<file path="config.mk">
export PLATFORM = ihp-sg13g2
export DESIGN_NAME = mc_controller
export DESIGN_NICKNAME = d
export VERILOG_FILES = /design/src/rtl/mc_pkg.sv /design/src/rtl/mc_controller_alu_ctrl.sv /design/src/rtl/mc_controller.sv
export SDC_FILE = /design/constraint.sdc
export NUM_CORES = 1
export LEC_CHECK = 0
export BUFFER_PORTS_ARGS = -buffer_cell sg13g2_buf_2
export CORE_MARGIN = 24
export CORE_UTILIZATION = 55
export DETAILED_ROUTE_END_ITERATION = 6
export PLACE_DENSITY = 0.8
export SYNTH_ARGS = -nofsm -noshare
export SYNTH_HDL_FRONTEND = slang
export SYNTH_SLANG_ARGS = --single-unit
</file>
<file path="constraint.sdc">
create_clock -name clk -period 2.7 [get_ports clk]
set_input_delay 0.54 -clock clk [delete_from_list [all_inputs] [get_ports clk]]
set_output_delay 0.54 -clock clk [all_outputs]
set_load 0.03 [all_outputs]
</file>
<file path="src/rtl/mc_pkg.sv">
// Shared encodings for the multicycle controller: opcodes, FSM states, ALU case
// selectors, ALU operation codes and trap causes.
package mc_pkg;

    typedef enum logic [4:0] {
        StIf       = 5'd0,
        StId       = 5'd1,
        StMemAddr  = 5'd2,
        StLwAcc    = 5'd3,
        StLwWb     = 5'd4,
        StSwAcc    = 5'd5,
        StRExec    = 5'd6,
        StRWb      = 5'd7,
        StBeq      = 5'd8,
        StBne      = 5'd9,
        StJ        = 5'd10,
        StJr       = 5'd11,
        StJal      = 5'd12,
        StAddiExec = 5'd13,
        StAndiExec = 5'd14,
        StImmWb    = 5'd15,
        StTrap     = 5'd16
    } state_e;

    typedef enum logic [1:0] {
        AluCaseAdd  = 2'b00,
        AluCaseSub  = 2'b01,
        AluCaseFunc = 2'b10,
        AluCaseAnd  = 2'b11
    } alu_case_e;

    typedef enum logic [1:0] {
        TrapNone    = 2'b00,
        TrapIllegal = 2'b01,
        TrapTimeout = 2'b10
    } trap_cause_e;

    localparam logic [5:0] OpRType = 6'b000000;
    localparam logic [5:0] OpAddi  = 6'b001000;
    localparam logic [5:0] OpAndi  = 6'b001100;
    localparam logic [5:0] OpLw    = 6'b100011;
    localparam logic [5:0] OpSw    = 6'b101011;
    localparam logic [5:0] OpBeq   = 6'b000100;
    localparam logic [5:0] OpBne   = 6'b000101;
    localparam logic [5:0] OpJ     = 6'b000010;
    localparam logic [5:0] OpJal   = 6'b000011;
    localparam logic [5:0] OpJr    = 6'b000001;

    localparam logic [5:0] FuncAdd = 6'b100000;
    localparam logic [5:0] FuncSub = 6'b100010;
    localparam logic [5:0] FuncAnd = 6'b100100;
    localparam logic [5:0] FuncOr  = 6'b100101;
    localparam logic [5:0] FuncSlt = 6'b101010;

    localparam logic [2:0] AluOpAnd = 3'b000;
    localparam logic [2:0] AluOpOr  = 3'b001;
    localparam logic [2:0] AluOpAdd = 3'b010;
    localparam logic [2:0] AluOpSub = 3'b110;
    localparam logic [2:0] AluOpSlt = 3'b111;

endpackage

</file>
<file path="src/rtl/mc_controller_alu_ctrl.sv">
// ALU operation decoder: maps the FSM's ALU case and the R-type function field
// onto the 3-bit ALU operation code.
module ALU_Controller
    import mc_pkg::*;
(
    input  logic [5:0] func_i,
    input  alu_case_e  alu_case_i,
    output logic [2:0] alu_op_o
);

    always_comb begin
        alu_op_o = AluOpAdd;
        unique case (alu_case_i)
            AluCaseAdd: alu_op_o = AluOpAdd;
            AluCaseSub: alu_op_o = AluOpSub;
            AluCaseAnd: alu_op_o = AluOpAnd;
            AluCaseFunc: begin
                case (func_i)
                    FuncAdd: alu_op_o = AluOpAdd;
                    FuncSub: alu_op_o = AluOpSub;
                    FuncAnd: alu_op_o = AluOpAnd;
                    FuncOr:  alu_op_o = AluOpOr;
                    FuncSlt: alu_op_o = AluOpSlt;
                    default: alu_op_o = AluOpAdd;
                endcase
            end
            default: alu_op_o = AluOpAdd;
        endcase
    end

endmodule

</file>
<file path="src/rtl/mc_controller.sv">
// Multicycle MIPS-style control FSM with memory wait-state timeout, sticky
// trap reporting and a retired-instruction counter.
module mc_controller
    import mc_pkg::*;
#(
    parameter bit          MEM_HANDSHAKE = 1'b1,
    parameter int unsigned TIMEOUT_W     = 4,
    parameter int unsigned RETIRE_W      = 16
) (
    input  logic                clk,
    input  logic                rst,
    input  logic [5:0]          opcode,
    input  logic [5:0]          func,
    input  logic                zero,
    input  logic                mem_ready,
    output logic                mem_read,
    output logic                mem_write,
    output logic                IorD,
    output logic                IR_write,
    output logic                ALU_srcA,
    output logic                reg_write,
    output logic                pc_write_input,
    output logic [1:0]          reg_dst,
    output logic [1:0]          pc_src,
    output logic [1:0]          mem_to_reg,
    output logic [1:0]          ALU_srcB,
    output logic [2:0]          alu_op,
    output logic                trap,
    output logic [1:0]          trap_cause,
    output logic                retire,
    output logic [RETIRE_W-1:0] retired_cnt
);

    // Last count value before the limit 2**TIMEOUT_W-1 would be reached.
    localparam logic [TIMEOUT_W-1:0] WaitLast = {{(TIMEOUT_W-1){1'b1}}, 1'b0};

    state_e               state_q, state_d;
    logic [TIMEOUT_W-1:0] wait_q, wait_d;
    logic [RETIRE_W-1:0]  retired_q, retired_d;
    logic                 trap_q, trap_d;
    trap_cause_e          trap_cause_q, trap_cause_d;

    logic      ready_eff, mem_state, timeout, strobe_en;
    logic      mem_write_m, ir_write_m, reg_write_m, pc_write_m, retire_m;
    logic      beq_cond, bne_cond;
    alu_case_e alu_case;

    assign ready_eff = MEM_HANDSHAKE ? mem_ready : 1'b1;
    assign mem_state = (state_q == StIf) || (state_q == StLwAcc) || (state_q == StSwAcc);
    assign timeout   = mem_state && !ready_eff && (wait_q == WaitLast);
    assign strobe_en = rst && !timeout;

    always_ff @(posedge clk) begin
        if (!rst) begin
            state_q      <= StIf;
            wait_q       <= '0;
            retired_q    <= '0;
            trap_q       <= 1'b0;
            trap_cause_q <= TrapNone;
        end else begin
            state_q      <= state_d;
            wait_q       <= wait_d;
            retired_q    <= retired_d;
            trap_q       <= trap_d;
            trap_cause_q <= trap_cause_d;
        end
    end

    always_comb begin
        state_d = state_q;
        unique case (state_q)
            StIf: begin
                if (timeout)        state_d = StTrap;
                else if (ready_eff) state_d = StId;
            end
            StId: begin
                case (opcode)
                    OpRType: state_d = StRExec;
                    OpAddi:  state_d = StAddiExec;
                    OpAndi:  state_d = StAndiExec;
                    OpLw:    state_d = StMemAddr;
                    OpSw:    state_d = StMemAddr;
                    OpBeq:   state_d = StBeq;
                    OpBne:   state_d = StBne;
                    OpJ:     state_d = StJ;
                    OpJal:   state_d = StJal;
                    OpJr:    state_d = StJr;
                    default: state_d = StTrap;
                endcase
            end
            StMemAddr: state_d = (opcode == OpSw) ? StSwAcc : StLwAcc;
            StLwAcc: begin
                if (timeout)        state_d = StTrap;
                else if (ready_eff) state_d = StLwWb;
            end
            StSwAcc: begin
                if (timeout)        state_d = StTrap;
                else if (ready_eff) state_d = StIf;
            end
            StRExec:                state_d = StRWb;
            StAddiExec, StAndiExec: state_d = StImmWb;
            StLwWb, StRWb, StImmWb, StBeq, StBne, StJ, StJr, StJal: state_d = StIf;
            StTrap:                 state_d = StTrap;
            default:                state_d = StTrap;
        endcase

        if (state_d != state_q)            wait_d = '0;
        else if (mem_state && !ready_eff) wait_d = wait_q + TIMEOUT_W'(1);
        else                               wait_d = wait_q;

        // Cause is latched only on the first entry into TRAP.
        trap_d       = trap_q;
        trap_cause_d = trap_cause_q;
        if (state_d == StTrap && !trap_q) begin
            trap_d       = 1'b1;
            trap_cause_d = timeout ? TrapTimeout : TrapIllegal;
        end

        retired_d = retire ? retired_q + RETIRE_W'(1) : retired_q;
    end

    always_comb begin
        mem_read    = 1'b0;
        IorD        = 1'b0;
        ALU_srcA    = 1'b0;
        reg_dst     = 2'b00;
        pc_src      = 2'b00;
        mem_to_reg  = 2'b00;
        ALU_srcB    = 2'b00;
        alu_case    = AluCaseAdd;
        mem_write_m = 1'b0;
        ir_write_m  = 1'b0;
        reg_write_m = 1'b0;
        pc_write_m  = 1'b0;
        retire_m    = 1'b0;
        beq_cond    = 1'b0;
        bne_cond    = 1'b0;
        unique case (state_q)
            StIf: begin
                mem_read   = 1'b1;
                ALU_srcB   = 2'b01;
                ir_write_m = ready_eff;
                pc_write_m = ready_eff;
            end
            StId:      ALU_srcB = 2'b11;
            StMemAddr: begin
                ALU_srcA = 1'b1;
                ALU_srcB = 2'b10;
            end
            StLwAcc: begin
                mem_read = 1'b1;
                IorD     = 1'b1;
            end
            StLwWb: begin
                reg_write_m = 1'b1;
                mem_to_reg  = 2'b01;
                retire_m    = 1'b1;
            end
            StSwAcc: begin
                mem_write_m = 1'b1;
                IorD        = 1'b1;
                retire_m    = ready_eff;
            end
            StRExec: begin
                ALU_srcA = 1'b1;
                alu_case = AluCaseFunc;
            end
            StRWb: begin
                reg_write_m = 1'b1;
                reg_dst     = 2'b01;
                retire_m    = 1'b1;
            end
            StAddiExec, StAndiExec: begin
                ALU_srcA = 1'b1;
                ALU_srcB = 2'b10;
                alu_case = (state_q == StAndiExec) ? AluCaseAnd : AluCaseAdd;
            end
            StImmWb: begin
                reg_write_m = 1'b1;
                retire_m    = 1'b1;
            end
            StBeq, StBne: begin
                ALU_srcA = 1'b1;
                alu_case = AluCaseSub;
                pc_src   = 2'b10;
                beq_cond = (state_q == StBeq);
                bne_cond = (state_q == StBne);
                retire_m = 1'b1;
            end
            StJ, StJr: begin
                pc_write_m = 1'b1;
                pc_src     = (state_q == StJr) ? 2'b11 : 2'b01;
                retire_m   = 1'b1;
            end
            StJal: begin
                reg_write_m = 1'b1;
                pc_write_m  = 1'b1;
                pc_src      = 2'b01;
                mem_to_reg  = 2'b10;
                reg_dst     = 2'b10;
                retire_m    = 1'b1;
            end
            default: ;
        endcase
    end

    assign mem_write      = mem_write_m & strobe_en;
    assign IR_write       = ir_write_m & strobe_en;
    assign reg_write      = reg_write_m & strobe_en;
    assign retire         = retire_m & strobe_en;
    assign pc_write_input = (pc_write_m | (beq_cond & zero) | (bne_cond & ~zero)) & strobe_en;
    assign trap           = trap_q;
    assign trap_cause     = trap_cause_q;
    assign retired_cnt    = retired_q;

    ALU_Controller u_alu_ctrl (
        .func_i     (func),
        .alu_case_i (alu_case),
        .alu_op_o   (alu_op)
    );

endmodule

</file>
After elaboration in Yosys (flattened, before gate mapping) --
Index checks and enable logic that the tools add are counted.
Cells by class: equal/unequal tests 34, $add $sub $neg 2, muxes and demuxes 29, reductions and logical operators 24, bitwise gates (word level) 11
Operators by type and width (number):
- 5-bit one-hot mux with 9 select lines | 1
- 5-bit by 4-bit equality test with 1-bit output (second input constant) | 8
- 5-bit one-hot mux with 8 select lines | 1
- 6-bit equality test (second input constant) | 6
- 5-bit 2-to-1 mux | 6
- 3-bit one-hot mux with 4 select lines | 2
- 5-bit by 3-bit equality test with 1-bit output (second input constant) | 4
- 2-bit one-hot mux with 3 select lines | 3
- 16-bit by 1-bit adder with 16-bit output (second input constant) | 1
- 2-bit OR reduction | 7
- 6-bit by 2-bit equality test with 1-bit output (second input constant) | 2
- 6-bit by 3-bit equality test with 1-bit output (second input constant) | 2
- 6-bit by 4-bit equality test with 1-bit output (second input constant) | 2
- 5-bit by 2-bit equality test with 1-bit output (second input constant) | 2
- 1-bit 2-to-1 mux | 8
- 2-bit one-hot mux with 2 select lines | 2
- 8-bit OR reduction | 1
- 1-bit bitwise AND | 7
- 6-bit by 1-bit equality test with 1-bit output (second input constant) | 1
- 6-bit zero test | 1
- 2-bit 2-to-1 mux | 3
- 3-bit OR reduction | 2
- 6-bit OR reduction | 1
- 5-bit by 1-bit equality test with 1-bit output (second input constant) | 1
- 16 further kinds | 26
Word-level totals: output and inout bits 38, input port bits 16, flip-flop bits (word level) 28, logic and storage cells 105

Longest topological paths before layout --
Gate-level depths: netlist (run 1).
depth after elaboration 9, mapped depth 8

Cells and area by module --
From an unflattened synthesis (run 1), not the netlist that was laid out.
Second synthesis, totals: cells, all modules 289, area, all modules 3911.7 um^2
Modules (own cells, without submodules):
- mc_controller | area each 3797.4 um^2, instances 1, sequential area each 1371.7 um^2, cells an instance 277
- ALU_Controller | area each 114.3 um^2, instances 1, sequential area each 0.0 um^2, cells an instance 12

Worst setup path after synthesis (run 1) --
Ideal clock, no wire load.
path type input to output, start point input port rst, end point output port IR_write, setup slack 0.768 ns, cell stages on the path 4, arrival time 1.392 ns, path buffers 2, cell sequence buf_1 inv_1 buf_1 nor4_1
Between the ends: longest elaborated chain between the ends 2
RTL lines:
- from (decl) | RTL line mc_controller.sv:11 | input logic rst,
- 1-bit logical AND | RTL line mc_controller.sv:51 | assign strobe_en = rst && !timeout;
- 1-bit bitwise AND | RTL line mc_controller.sv:208 | assign IR_write = ir_write_m & strobe_en;
- to (decl) | RTL line mc_controller.sv:19 | output logic IR_write,
Every way passes these cells.

Worst setup path in the final report (run 1) --
start point input port mem_ready, end point output port mem_write
Between the ends: longest elaborated chain between the ends 6
RTL lines:
- from (decl) | RTL line mc_controller.sv:15 | input logic mem_ready,
- 1-bit zero test | RTL line mc_controller.sv:50 | assign timeout = mem_state && !ready_eff && (wait_q == WaitLast);
- 1-bit logical AND (2 in series) | RTL line mc_controller.sv:50
- 1-bit zero test | RTL line mc_controller.sv:51
- 1-bit logical AND | RTL line mc_controller.sv:51
- 1-bit bitwise AND | RTL line mc_controller.sv:207 | assign mem_write = mem_write_m & strobe_en;
- to (decl) | RTL line mc_controller.sv:17 | output logic mem_write,
Every way passes these cells.

==> results of run 1 <==
-- cells in the final DEF (no fill, tap or decap), types with 8 or more instances in the layout --
cell / n
nand4_1: 11
dfrbpq_1: 28
nand3_1: 13
inv_1: 22
tiehi: 28
buf_1: 18
and2_1: 8
nor3_1: 18
buf_2: 53
nor2b_1: 10
nor2_1: 30
a21o_1: 13
nand2_1: 17
o21ai_1: 22
a22oi_1: 9
nor4_1: 10
a21oi_1: 22
-- state kept, by name, summed over array words and instances (netlist names) --
name	flops
trap_cause	2
state_q	5
retired_cnt	16
wait_q	4
trap	1
-- kinds of logic (layout without fill, tap and decap cells) --
group | after synthesis | after routing
simple gates | 139 | 139
compound gates | 69 | 69
buf+inv | 36 | 98
flops | 28 | 28
xor+xnor | 9 | 9
mux | 4 | 4
other cells | 1 | 28
-- synthesized netlist by cell type, drive strengths merged (2+ instances only) --
library cell	count	area share, %
nor2	30	5.6
dfrbpq	28	36
a21oi	24	5.9
inv	22	3.1
o21ai	22	5.2
nor3	19	4.7
nand2	17	3.2
buf	14	4.0
a21o	13	4.3
nand3	13	3.1
nor4	12	4.0
nand4	11	3.1
nor2b	10	2.4
a22oi	9	2.5
and2	8	1.9
nand2b	6	1.4
xor2	6	2.3
mux2	4	1.9
nand3b	4	1.3
or4	3	1.1
xnor2	3	1.1
and3	2	0.66
or2	2	0.47
-- worst max-delay path by stage --
stage	from	end	slack [ps]	depth (start not counted)
after global placement	mem_ready	mem_write	670	6
final	mem_ready	mem_write	590	6
after global routing	mem_ready	mem_write	470	6
after detailed placement	mem_ready	retire	630	7
after CTS	mem_ready	retire	620	7
after floorplan	rst	IR_write	770	4
-- metrics by stage --
step	std cells	util (%)	total power (uW)	cell area [um^2]
2_1_floorplan	313	-	662.4	4053
3_3_place_gp	370	68.01	696.2	4509
3_5_place_dp	370	68.01	697.1	4509
4_1_cts	375	69.10	846.0	4581
5_1_grt	375	69.10	872.9	4581
6_report	375	69.10	839.0	4581
-- area by class of cell --
type | instances | area [um^2] | area share [%]
multi-input combinational | 221 | 2203 | 48.08
sequential | 28 | 1372 | 29.94
timing repair buffer | 71 | 611.5 | 13.35
tie | 28 | 203.2 | 4.436
inverter | 22 | 119.8 | 2.614
clock buffer | 5 | 72.58 | 1.584
-- worst min-delay path, cell delays in order (launching register included) --
cell and delay [ps]:
dfrbpq_1 190, a21oi_1 60, nor3_1 40
-- where the power goes --
part	switching [uW]	total, uW	internal (uW)
Combinational	74.3	115	40.7
Clock	79.3	148	68.4
Sequential	5.78	576	570
-- layer usage --
metal,routed length (um),vias to the layer above
Metal1,-,1181
Metal2,4569,969
Metal3,3338,68
Metal4,272,0
Metal5,0,-
==> results.md, run 1 <==
- Outcome: finished clean
- 1st-pass router iterations: 4
- Die area: 17,360 um^2
- Crit path max-delay cell type: o21ai_1
- Post-CTS setup buffer count: 0
- WL final: 8.180 mm
- Critical Path RT: 2160 ps
- Ant diodes: 0
- RSZ-0062 raised after global routing: no
- Ys Warns: 1
- Final Net Count: 393
- Critical setup path kind: in -> out
- Max-fanout violation count: 0
- Post-place setup slack: 631.4 ps
- Post-synthesis mux area share: 1.882%
- Post-layout minimum cycle time: 2106 ps
- CP Cell Sequence: buf_2 -> nor3_2 -> nand4_1 -> o21ai_1 -> nor3_1 -> buf_2
- Syn Inst Count: 286
- Power per cell area: 183.1 nW/um^2
- N_taps: 0
- Clk pin slew, worst setup/hold paths: 40 ps
- H-tree levels: 2
- Worst Hold Launch: trap_cause[0]$_SDFFE_PN0P_
- LEAKAGE: 0.1428 uW
- Core Area: 6630 um^2
- Placer Congestion: 0.4893
- Clock Latency Late Sink: 190 ps
- Total track usage: 6.621%
- Largest net degree at the start of global routing: 9
- Synthesized-area fraction occupied by and/or/nand/nor cells: 33.54%
- Clock Tree Buf Depth: 2
- R2R Path Start: state_q[2]$_SDFF_PN0_
- CP bufs+invs: 2
- Filler cells: 367
- Sequential share of the synthesized area: 35.56%
- Hold Path End: trap_cause[0]$_SDFFE_PN0P_
- Final hold slack: 319.0 ps
- Predominant post-synthesis flop cell: dfrbpq_1
- Compound-Gate Fraction of Synth Area: 18.29%
- F_max: 474.9 MHz
- Max-Cap Viols: 0
- Final Hold Viols: 0
- DIE HEIGHT: 131.7 um
- CTS tree: done
- Tightest Pin Transition: 300.7 ps
- R2R setup slack: 960 ps
- Seq cells post-synth: 28
- Row cnt: 21
- Average via count per standard cell: 5.915
- Routing usage on Metal2: 17.73%
- Root Driver: buf_4
- Synth cell types: 32
- Initial antenna violation count: 0
- Initial DRC Count: 177
- Maximum vdd ir drop: 1810 uV
- Gr ovfl total: 0
- Routed vias: 2,218
- Hold Path Class: reg -> reg
- XOR/XNOR Fraction of Synth Area: 3.387%
- Drc violations: 0
- Die width: 131.7 um
- Part of the cycle the worst path needs: 78.00%
- # resized after CTS: 0
- CP Capture Type: primary output
- R2R Path End: wait_q[3]$_SDFFE_PP0P_
- IO Port Bufs: 53
- Synthesized area: 3857 um^2
- Grt Metal3 use: 9.692%
- DP HPWL: 6.839 mm
- Final worst slack: 594.1 ps
- WL/cell: 21.81 um
- Final ANT Viol Nets: 0
- Syn avg cell area: 13.49 um^2
- Critical Path Start Type: input port
- Cts hold-fix bufs: 0
- Initial Util: 58.18%
- Clk_skew: 3.320 ps
- Largest stage delay on the critical path: 340 ps
- Crit-path most repeated cell: buf_2
- Area growth, synth to finish: 18.77%
- Setup violators final: 0
- Crit path max fanout: 6
- Hold Path Stages: 2
- TNS Setup: 0 ps
- I/O Pins: 54
- Max-slew headroom: 88.01%
- CP top delay family: simple AND/OR/NAND/NOR gates
- First-pass GRT wire length: 13.54 mm
- Total CTS buffers: 5
- Number of global-route vias before repair: 2,212
- Metal4 usage: 0%
- Max-slew violations: 0
- Share of cells above drive strength 1: 16.80%
- Main combinational cell family by area after synthesis: simple AND/OR/NAND/NOR gates
- R2R cell count: 8
- Most used routing layer: Metal2
- Critical Path AT: 1570 ps
- Clock Sinks: 28
Power figures use the tool's default switching activity.
==> inputs of run 2 (changes only) <==
==> constraint.sdc (replaced) <==
create_clock -name clk -period 2.1 [get_ports clk]
set_input_delay 0.42 -clock clk [delete_from_list [all_inputs] [get_ports clk]]
set_output_delay 0.42 -clock clk [all_outputs]
set_load 0.03 [all_outputs]
==> results.md, run 2 (synthesis results as in run 1) <==
- Crit path max fanout: 6 (unchanged)
- Reg power frac: 68.5% (-0.2 points)
- Clk pin slew, worst setup/hold paths: 50 ps (about the same)
- Placer Congestion: 0.4850 (-0.88%)
- Tightest Pin Transition: 283.6 ps (-17.13 ps)
- CP Capture Type: primary output
- Die width: 131.7 um (unchanged)
- Outcome: finished clean
- Sw Pwr: 208.6 uW (+31%)
- Clock Latency Late Sink: 200 ps (about the same)
- Initial Util: 58.18% (unchanged)
- Post-Place Cell Area: 4502 um^2 (-0.16%)
- I/O Pins: 54 (unchanged)
- Clock Sinks: 28 (unchanged)
- H-tree levels: 2 (unchanged)
- Cts hold-fix bufs: 0 (unchanged)
- # resized after CTS: 0 (unchanged)
- Core Area: 6630 um^2 (unchanged)
- Row cnt: 21 (unchanged)
- Hold Path Class: reg -> reg
- Multi-input logic area: 2203 um^2 (unchanged)
- Critical Path AT: 1470 ps (-100 ps)
- Clock Tree Buf Depth: 2 (unchanged)
- Total track usage: 6.587% (-0.034 points)
- Metal4 usage: 0% (unchanged)
- DP HPWL: 6.736 mm (-1.5%)
- Largest stage delay on the critical path: 280 ps (-60 ps)
- Average via count per standard cell: 5.984 (+1.2%)
- Crit-path most repeated cell: buf_2
- Largest net degree at the start of global routing: 9 (unchanged)
- Routing usage on Metal2: 17.54% (-0.18 points)
- RSZ-0062 raised after global routing: no
- Critical Path RT: 1680 ps (-480 ps)
- TNS Setup: 0 ps (unchanged)
- Most used routing layer: Metal2
- Die area: 17,360 um^2 (unchanged)
- Ant diodes: 0 (unchanged)
- WL/cell: 21.95 um (+0.61%)
- Most frequent cells in the layout: buf_2 (53), nor2_1 (30), dfrbpq_1 (28), tiehi (28)
- Area growth, synth to finish: 18.58%
- CP Cell Sequence: buf_2 -> nor3_2 -> nand4_1 -> o21ai_1 -> a21o_1 -> nor2_1 -> buf_2
- Max reg flops: 16 (unchanged)
- Final Hold Viols: 0 (unchanged)
- CP top delay family: simple AND/OR/NAND/NOR gates
- Fin util: 68.99% (-0.11 points)
- Crit path max-delay cell type: nand4_1
- First-pass GRT wire length: 13.46 mm (-0.64%)
- Filler cells: 354 (-3.5%)
- Maximum vdd ir drop: 3790 uV (+110%)
- Routed vias: 2,238 (+0.90%)
- Part of the cycle the worst path needs: 90.08%
- Max-Cap Viols: 0 (unchanged)
- CP bufs+invs: 2 (unchanged)
- Cell Int Power: 873.4 uW (+29%)
- Final ANT Viol Nets: 0 (unchanged)
- Max-slew headroom: 88.69% (+0.68 points)
- Root Driver: buf_4
- Final Net Count: 392 (-0.25%)
- Max-slew violations: 0 (unchanged)
- Critical Path Start Type: input port
- WL final: 8.208 mm (+0.34%)
- Initial DRC Count: 194 (+9.6%)
- Post-layout minimum cycle time: 1892 ps
- Switching fraction of total power: 19.28% (+0.28 points)
- N_taps: 0 (unchanged)
- Most common cell after layout, fill and taps aside: buf_2
- Number of global-route vias before repair: 2,278 (+3.0%)
- LEAKAGE: 0.1451 uW (+1.6%)
- Post-route cell area: 4574 um^2 (-0.16%)
- Gr ovfl total: 0 (unchanged)
- Comb power frac: 13.7% (about the same)
- F_max: 528.6 MHz
- Share of cells above drive strength 1: 16.84% (+0.045 points)
- Drc violations: 0 (unchanged)
- Register area: 1372 um^2 (unchanged)
- Clk_skew: 2.326 ps (-0.9936 ps)
- Total CTS buffers: 5 (unchanged)
- 1st-pass router iterations: 4 (unchanged)
- Clock power share: 17.9% (+0.3 points)
- IO Port Bufs: 53 (unchanged)
- Post-CTS setup buffer count: 0 (unchanged)
- Initial antenna violation count: 0 (unchanged)
- DIE HEIGHT: 131.7 um (unchanged)
- Setup violators final: 0 (unchanged)
- CTS tree: done
- Power per cell area: 236.6 nW/um^2 (+29%)
- Max-fanout violation count: 0 (unchanged)
- Critical setup path kind: in -> out
- Grt Metal3 use: 9.712% (+0.020 points)
==> run 2: cell types whose count changed in the layout (fill, tap and decap cells not counted), sizes merged <==
cell / delta
buf: -1
==> run 2: metrics by stage <==
stage	power, uW	std cells	worst slack, ps	hold WS (ps)
finish	1082	374	208.4	306.6
global route	1126	374	99.25	343.0
CTS	1088	374	235.4	314.0
detailed placement	896.5	369	239.5	293.9
global placement	895.0	369	310.3	282.4
floorplan	851.6	313	408.3	312.7
==> run 2: routing by layer <==
| metal | up-vias | wire length [um] |
|---|---|---|
| Metal1 | 1179 | - |
| Metal2 | 1003 | 4574 |
| Metal3 | 54 | 3375 |
| Metal4 | 2 | 237 |
| Metal5 | - | 21 |
==> run 2: final timing paths <==
kind                               from                    endpoint  slack, ps  depth (start not counted)
max                           mem_ready                      retire        210                          7
min          trap_cause[0]$_SDFFE_PN0P_  trap_cause[0]$_SDFFE_PN0P_        310                          2
max reg2reg       state_q[1]$_SDFF_PN0_      wait_q[3]$_SDFFE_PP0P_        420                          7
min reg2reg  trap_cause[0]$_SDFFE_PN0P_  trap_cause[0]$_SDFFE_PN0P_        310                          2
==> run 2: power by group through the flow <==
stage	Clock [uW]	Combinational, uW	Sequential [uW]
finish	193	148	741
global route	220	165	741
CTS	201	147	741
detailed placement	0	145	751
global placement	0	144	751
floorplan	0	99.4	752
==> run 2: cell type report <==
type | instances | share of cell area (%)
multi-input combinational | 221 | 48.16
tie | 28 | 4.443
clock buffer | 5 | 1.587
timing repair buffer | 70 | 13.21
sequential | 28 | 29.99
inverter | 22 | 2.618
==> run 2: worst min-delay path: stages, from the launching register on <==
cell	delay [ps]
dfrbpq_1	190
a21oi_1	50
nor3_1	40
==> inputs of run 3 (changes only) <==
--- a/config.mk
+++ b/config.mk
@@ -6,6 +6,7 @@
 export NUM_CORES = 1
 export LEC_CHECK = 0
 export BUFFER_PORTS_ARGS = -buffer_cell sg13g2_buf_2
+export CORE_ASPECT_RATIO = 1.1
 export CORE_MARGIN = 24
 export CORE_UTILIZATION = 55
 export DETAILED_ROUTE_END_ITERATION = 6
==> results.md, run 3 (synthesis results as in run 1) <==
- Outcome: finished clean
- Clk_skew: 3.543 ps (+1.217 ps)
- 1st-pass router iterations: 4 (unchanged)
- Max-slew headroom: 88.06% (-0.63 points)
- Post-CTS setup buffer count: 0 (unchanged)
- Root Driver: buf_4
- F_max: 536.6 MHz (+1.5%)
- Top Metal Used: Metal4
- Clk pin slew, worst setup/hold paths: 50 ps (about the same)
- Hold Path Class: reg -> reg
- Max-fanout violation count: 0 (unchanged)
- Die area: 17,370 um^2 (about the same)
- # resized after CTS: 0 (unchanged)
- Core Area: 6626 um^2 (about the same)
- Largest net degree at the start of global routing: 9 (unchanged)
- Setup violators final: 0 (unchanged)
- R2R cell count: 7 (unchanged)
- Most frequent cells in the layout: buf_2 (54), nor2_1 (30), dfrbpq_1 (28), tiehi (28)
- Max-Cap Viols: 0 (unchanged)
- DIE HEIGHT: 135.8 um (+3.1%)
- Critical setup path kind: in -> out
- Final ANT Viol Nets: 0 (unchanged)
- Number of global-route vias before repair: 2,171 (-4.7%)
- Critical Path AT: 1440 ps (-30 ps)
- Critical Path Start Type: input port
- R2R setup slack: 520 ps (+100 ps)
- Crit path max fanout: 6 (unchanged)
- Clock Tree Buf Depth: 2 (unchanged)
- LEAKAGE: 0.1441 uW (-0.64%)
- Average via count per standard cell: 6.067 (+1.4%)
- WL/cell: 22.79 um (+3.8%)
- RSZ-0062 raised after global routing: no
- Clock Latency Late Sink: 190 ps (about the same)
- Cts hold-fix bufs: 0 (unchanged)
- Final Net Count: 390 (-0.51%)
- Initial antenna violation count: 0 (unchanged)
- Tightest Pin Transition: 299.3 ps (+15.75 ps)
- Fin util: 68.84% (-0.15 points)
- Share of cells above drive strength 1: 17.20% (+0.36 points)
- Max reg flops: 16 (unchanged)
- CP Capture Type: primary output
- IO Port Bufs: 53 (unchanged)
- First-pass GRT wire length: 13.28 mm (-1.3%)
- Initial Util: 58.21% (about the same)
- Drc violations: 0 (unchanged)
- Row cnt: 22 (+4.8%)
- Routed vias: 2,257 (+0.85%)
- Placer Congestion: 0.5327 (+9.8%)
- Total track usage: 6.656% (+0.070 points)
- Tot Pwr: 1084 uW (+0.18%)
- Metal2 WL: 4.318 mm (-5.6%)
- Ant diodes: 0 (unchanged)
- Initial DRC Count: 187 (-3.6%)
- Gr ovfl total: 0 (unchanged)
- WL Metal4: 368 um (+55%)
- WL final: 8.477 mm (+3.3%)
- Most common cell after layout, fill and taps aside: buf_2
- Critical Path RT: 1680 ps (about the same)
- Max-slew violations: 0 (unchanged)
- Final Hold Viols: 0 (unchanged)
- Part of the cycle the worst path needs: 88.74% (-1.3 points)
- DP HPWL: 6.917 mm (+2.7%)
- R2R Path Start: state_q[2]$_SDFF_PN0_
- CTS tree: done
- Area growth, synth to finish: 18.25%
- Post-layout minimum cycle time: 1864 ps (-28.05 ps)
- Maximum vdd ir drop: 3296 uV (-13%)
- Critical Path Start: mem_ready
- Total CTS buffers: 5 (unchanged)
- TNS Setup: 0 ps (unchanged)
- Worst Setup EP: mem_write
- Die width: 127.9 um (-3.0%)
- Power per cell area: 237.7 nW/um^2 (+0.46%)
- H-tree levels: 2 (unchanged)
- N_taps: 0 (unchanged)
- Clock Sinks: 28 (unchanged)
- Metal3 Routed Length: 3.789 mm (+12%)
- I/O Pins: 54 (unchanged)
- R2R Path End: wait_q[0]$_SDFFE_PP0P_
## run 3: cell count changes in the layout (fill, tap and decap cells not counted)
cell	previous run	this run
buf_1	17	14
buf_2	53	54
## run 3: report_power, final
| group | switching, uW | internal, uW |
|---|---|---|
| sequential | 7.84 | 733 |
| clock | 107 | 88.1 |
| combinational | 96.1 | 52.2 |
| total | 211 | 873 |
## run 3: stage by stage
step           hold slack (ps)  std cells  setup WS [ps]  cell area, um^2
2_1_floorplan            312.7        313          408.3             4053
5_1_grt                  346.9        372          171.3             4561
3_5_place_dp             294.8        367          270.4             4489
3_3_place_gp             293.5        367          304.8             4489
4_1_cts                  308.2        372          266.9             4561
6_report                 304.1        372          236.4             4561
## run 3: worst min path at each step
stage | startpoint | endpoint | slack [ps] | cells after the start
final | trap_cause[0]$_SDFFE_PN0P_ | trap_cause[0]$_SDFFE_PN0P_ | 300 | 2
after detailed placement | trap_cause[0]$_SDFFE_PN0P_ | trap_cause[0]$_SDFFE_PN0P_ | 290 | 2
after global routing | trap_cause[0]$_SDFFE_PN0P_ | trap_cause[0]$_SDFFE_PN0P_ | 350 | 2
after CTS | trap_cause[0]$_SDFFE_PN0P_ | trap_cause[0]$_SDFFE_PN0P_ | 310 | 2
after global placement | trap_cause[0]$_SDFFE_PN0P_ | trap_cause[0]$_SDFFE_PN0P_ | 290 | 2
after floorplan | wait_q[3]$_SDFFE_PP0P_ | wait_q[3]$_SDFFE_PP0P_ | 310 | 2
## run 3: metal layers
metal / vias to the layer above / track usage [%]
Metal5: - / 0
Metal4: 0 / 0
Metal3: 80 / 9.883
Metal2: 1000 / 17.69
Metal1: 1177 / -
## run 3: critical path, cell delays in order
cell and delay [ps]:
buf_2 90, nor3_2 110, nand4_1 240, o21ai_1 330, nor3_1 110, buf_2 130
## run 3: cell type report
class,count,area [um^2]
flip-flops and latches,28,1372
tie cells,28,203.2
repair buffers,68,591.5
fillers,366,2065
multi-input cells,221,2203
clock buffers,5,72.58
inverters,22,119.8
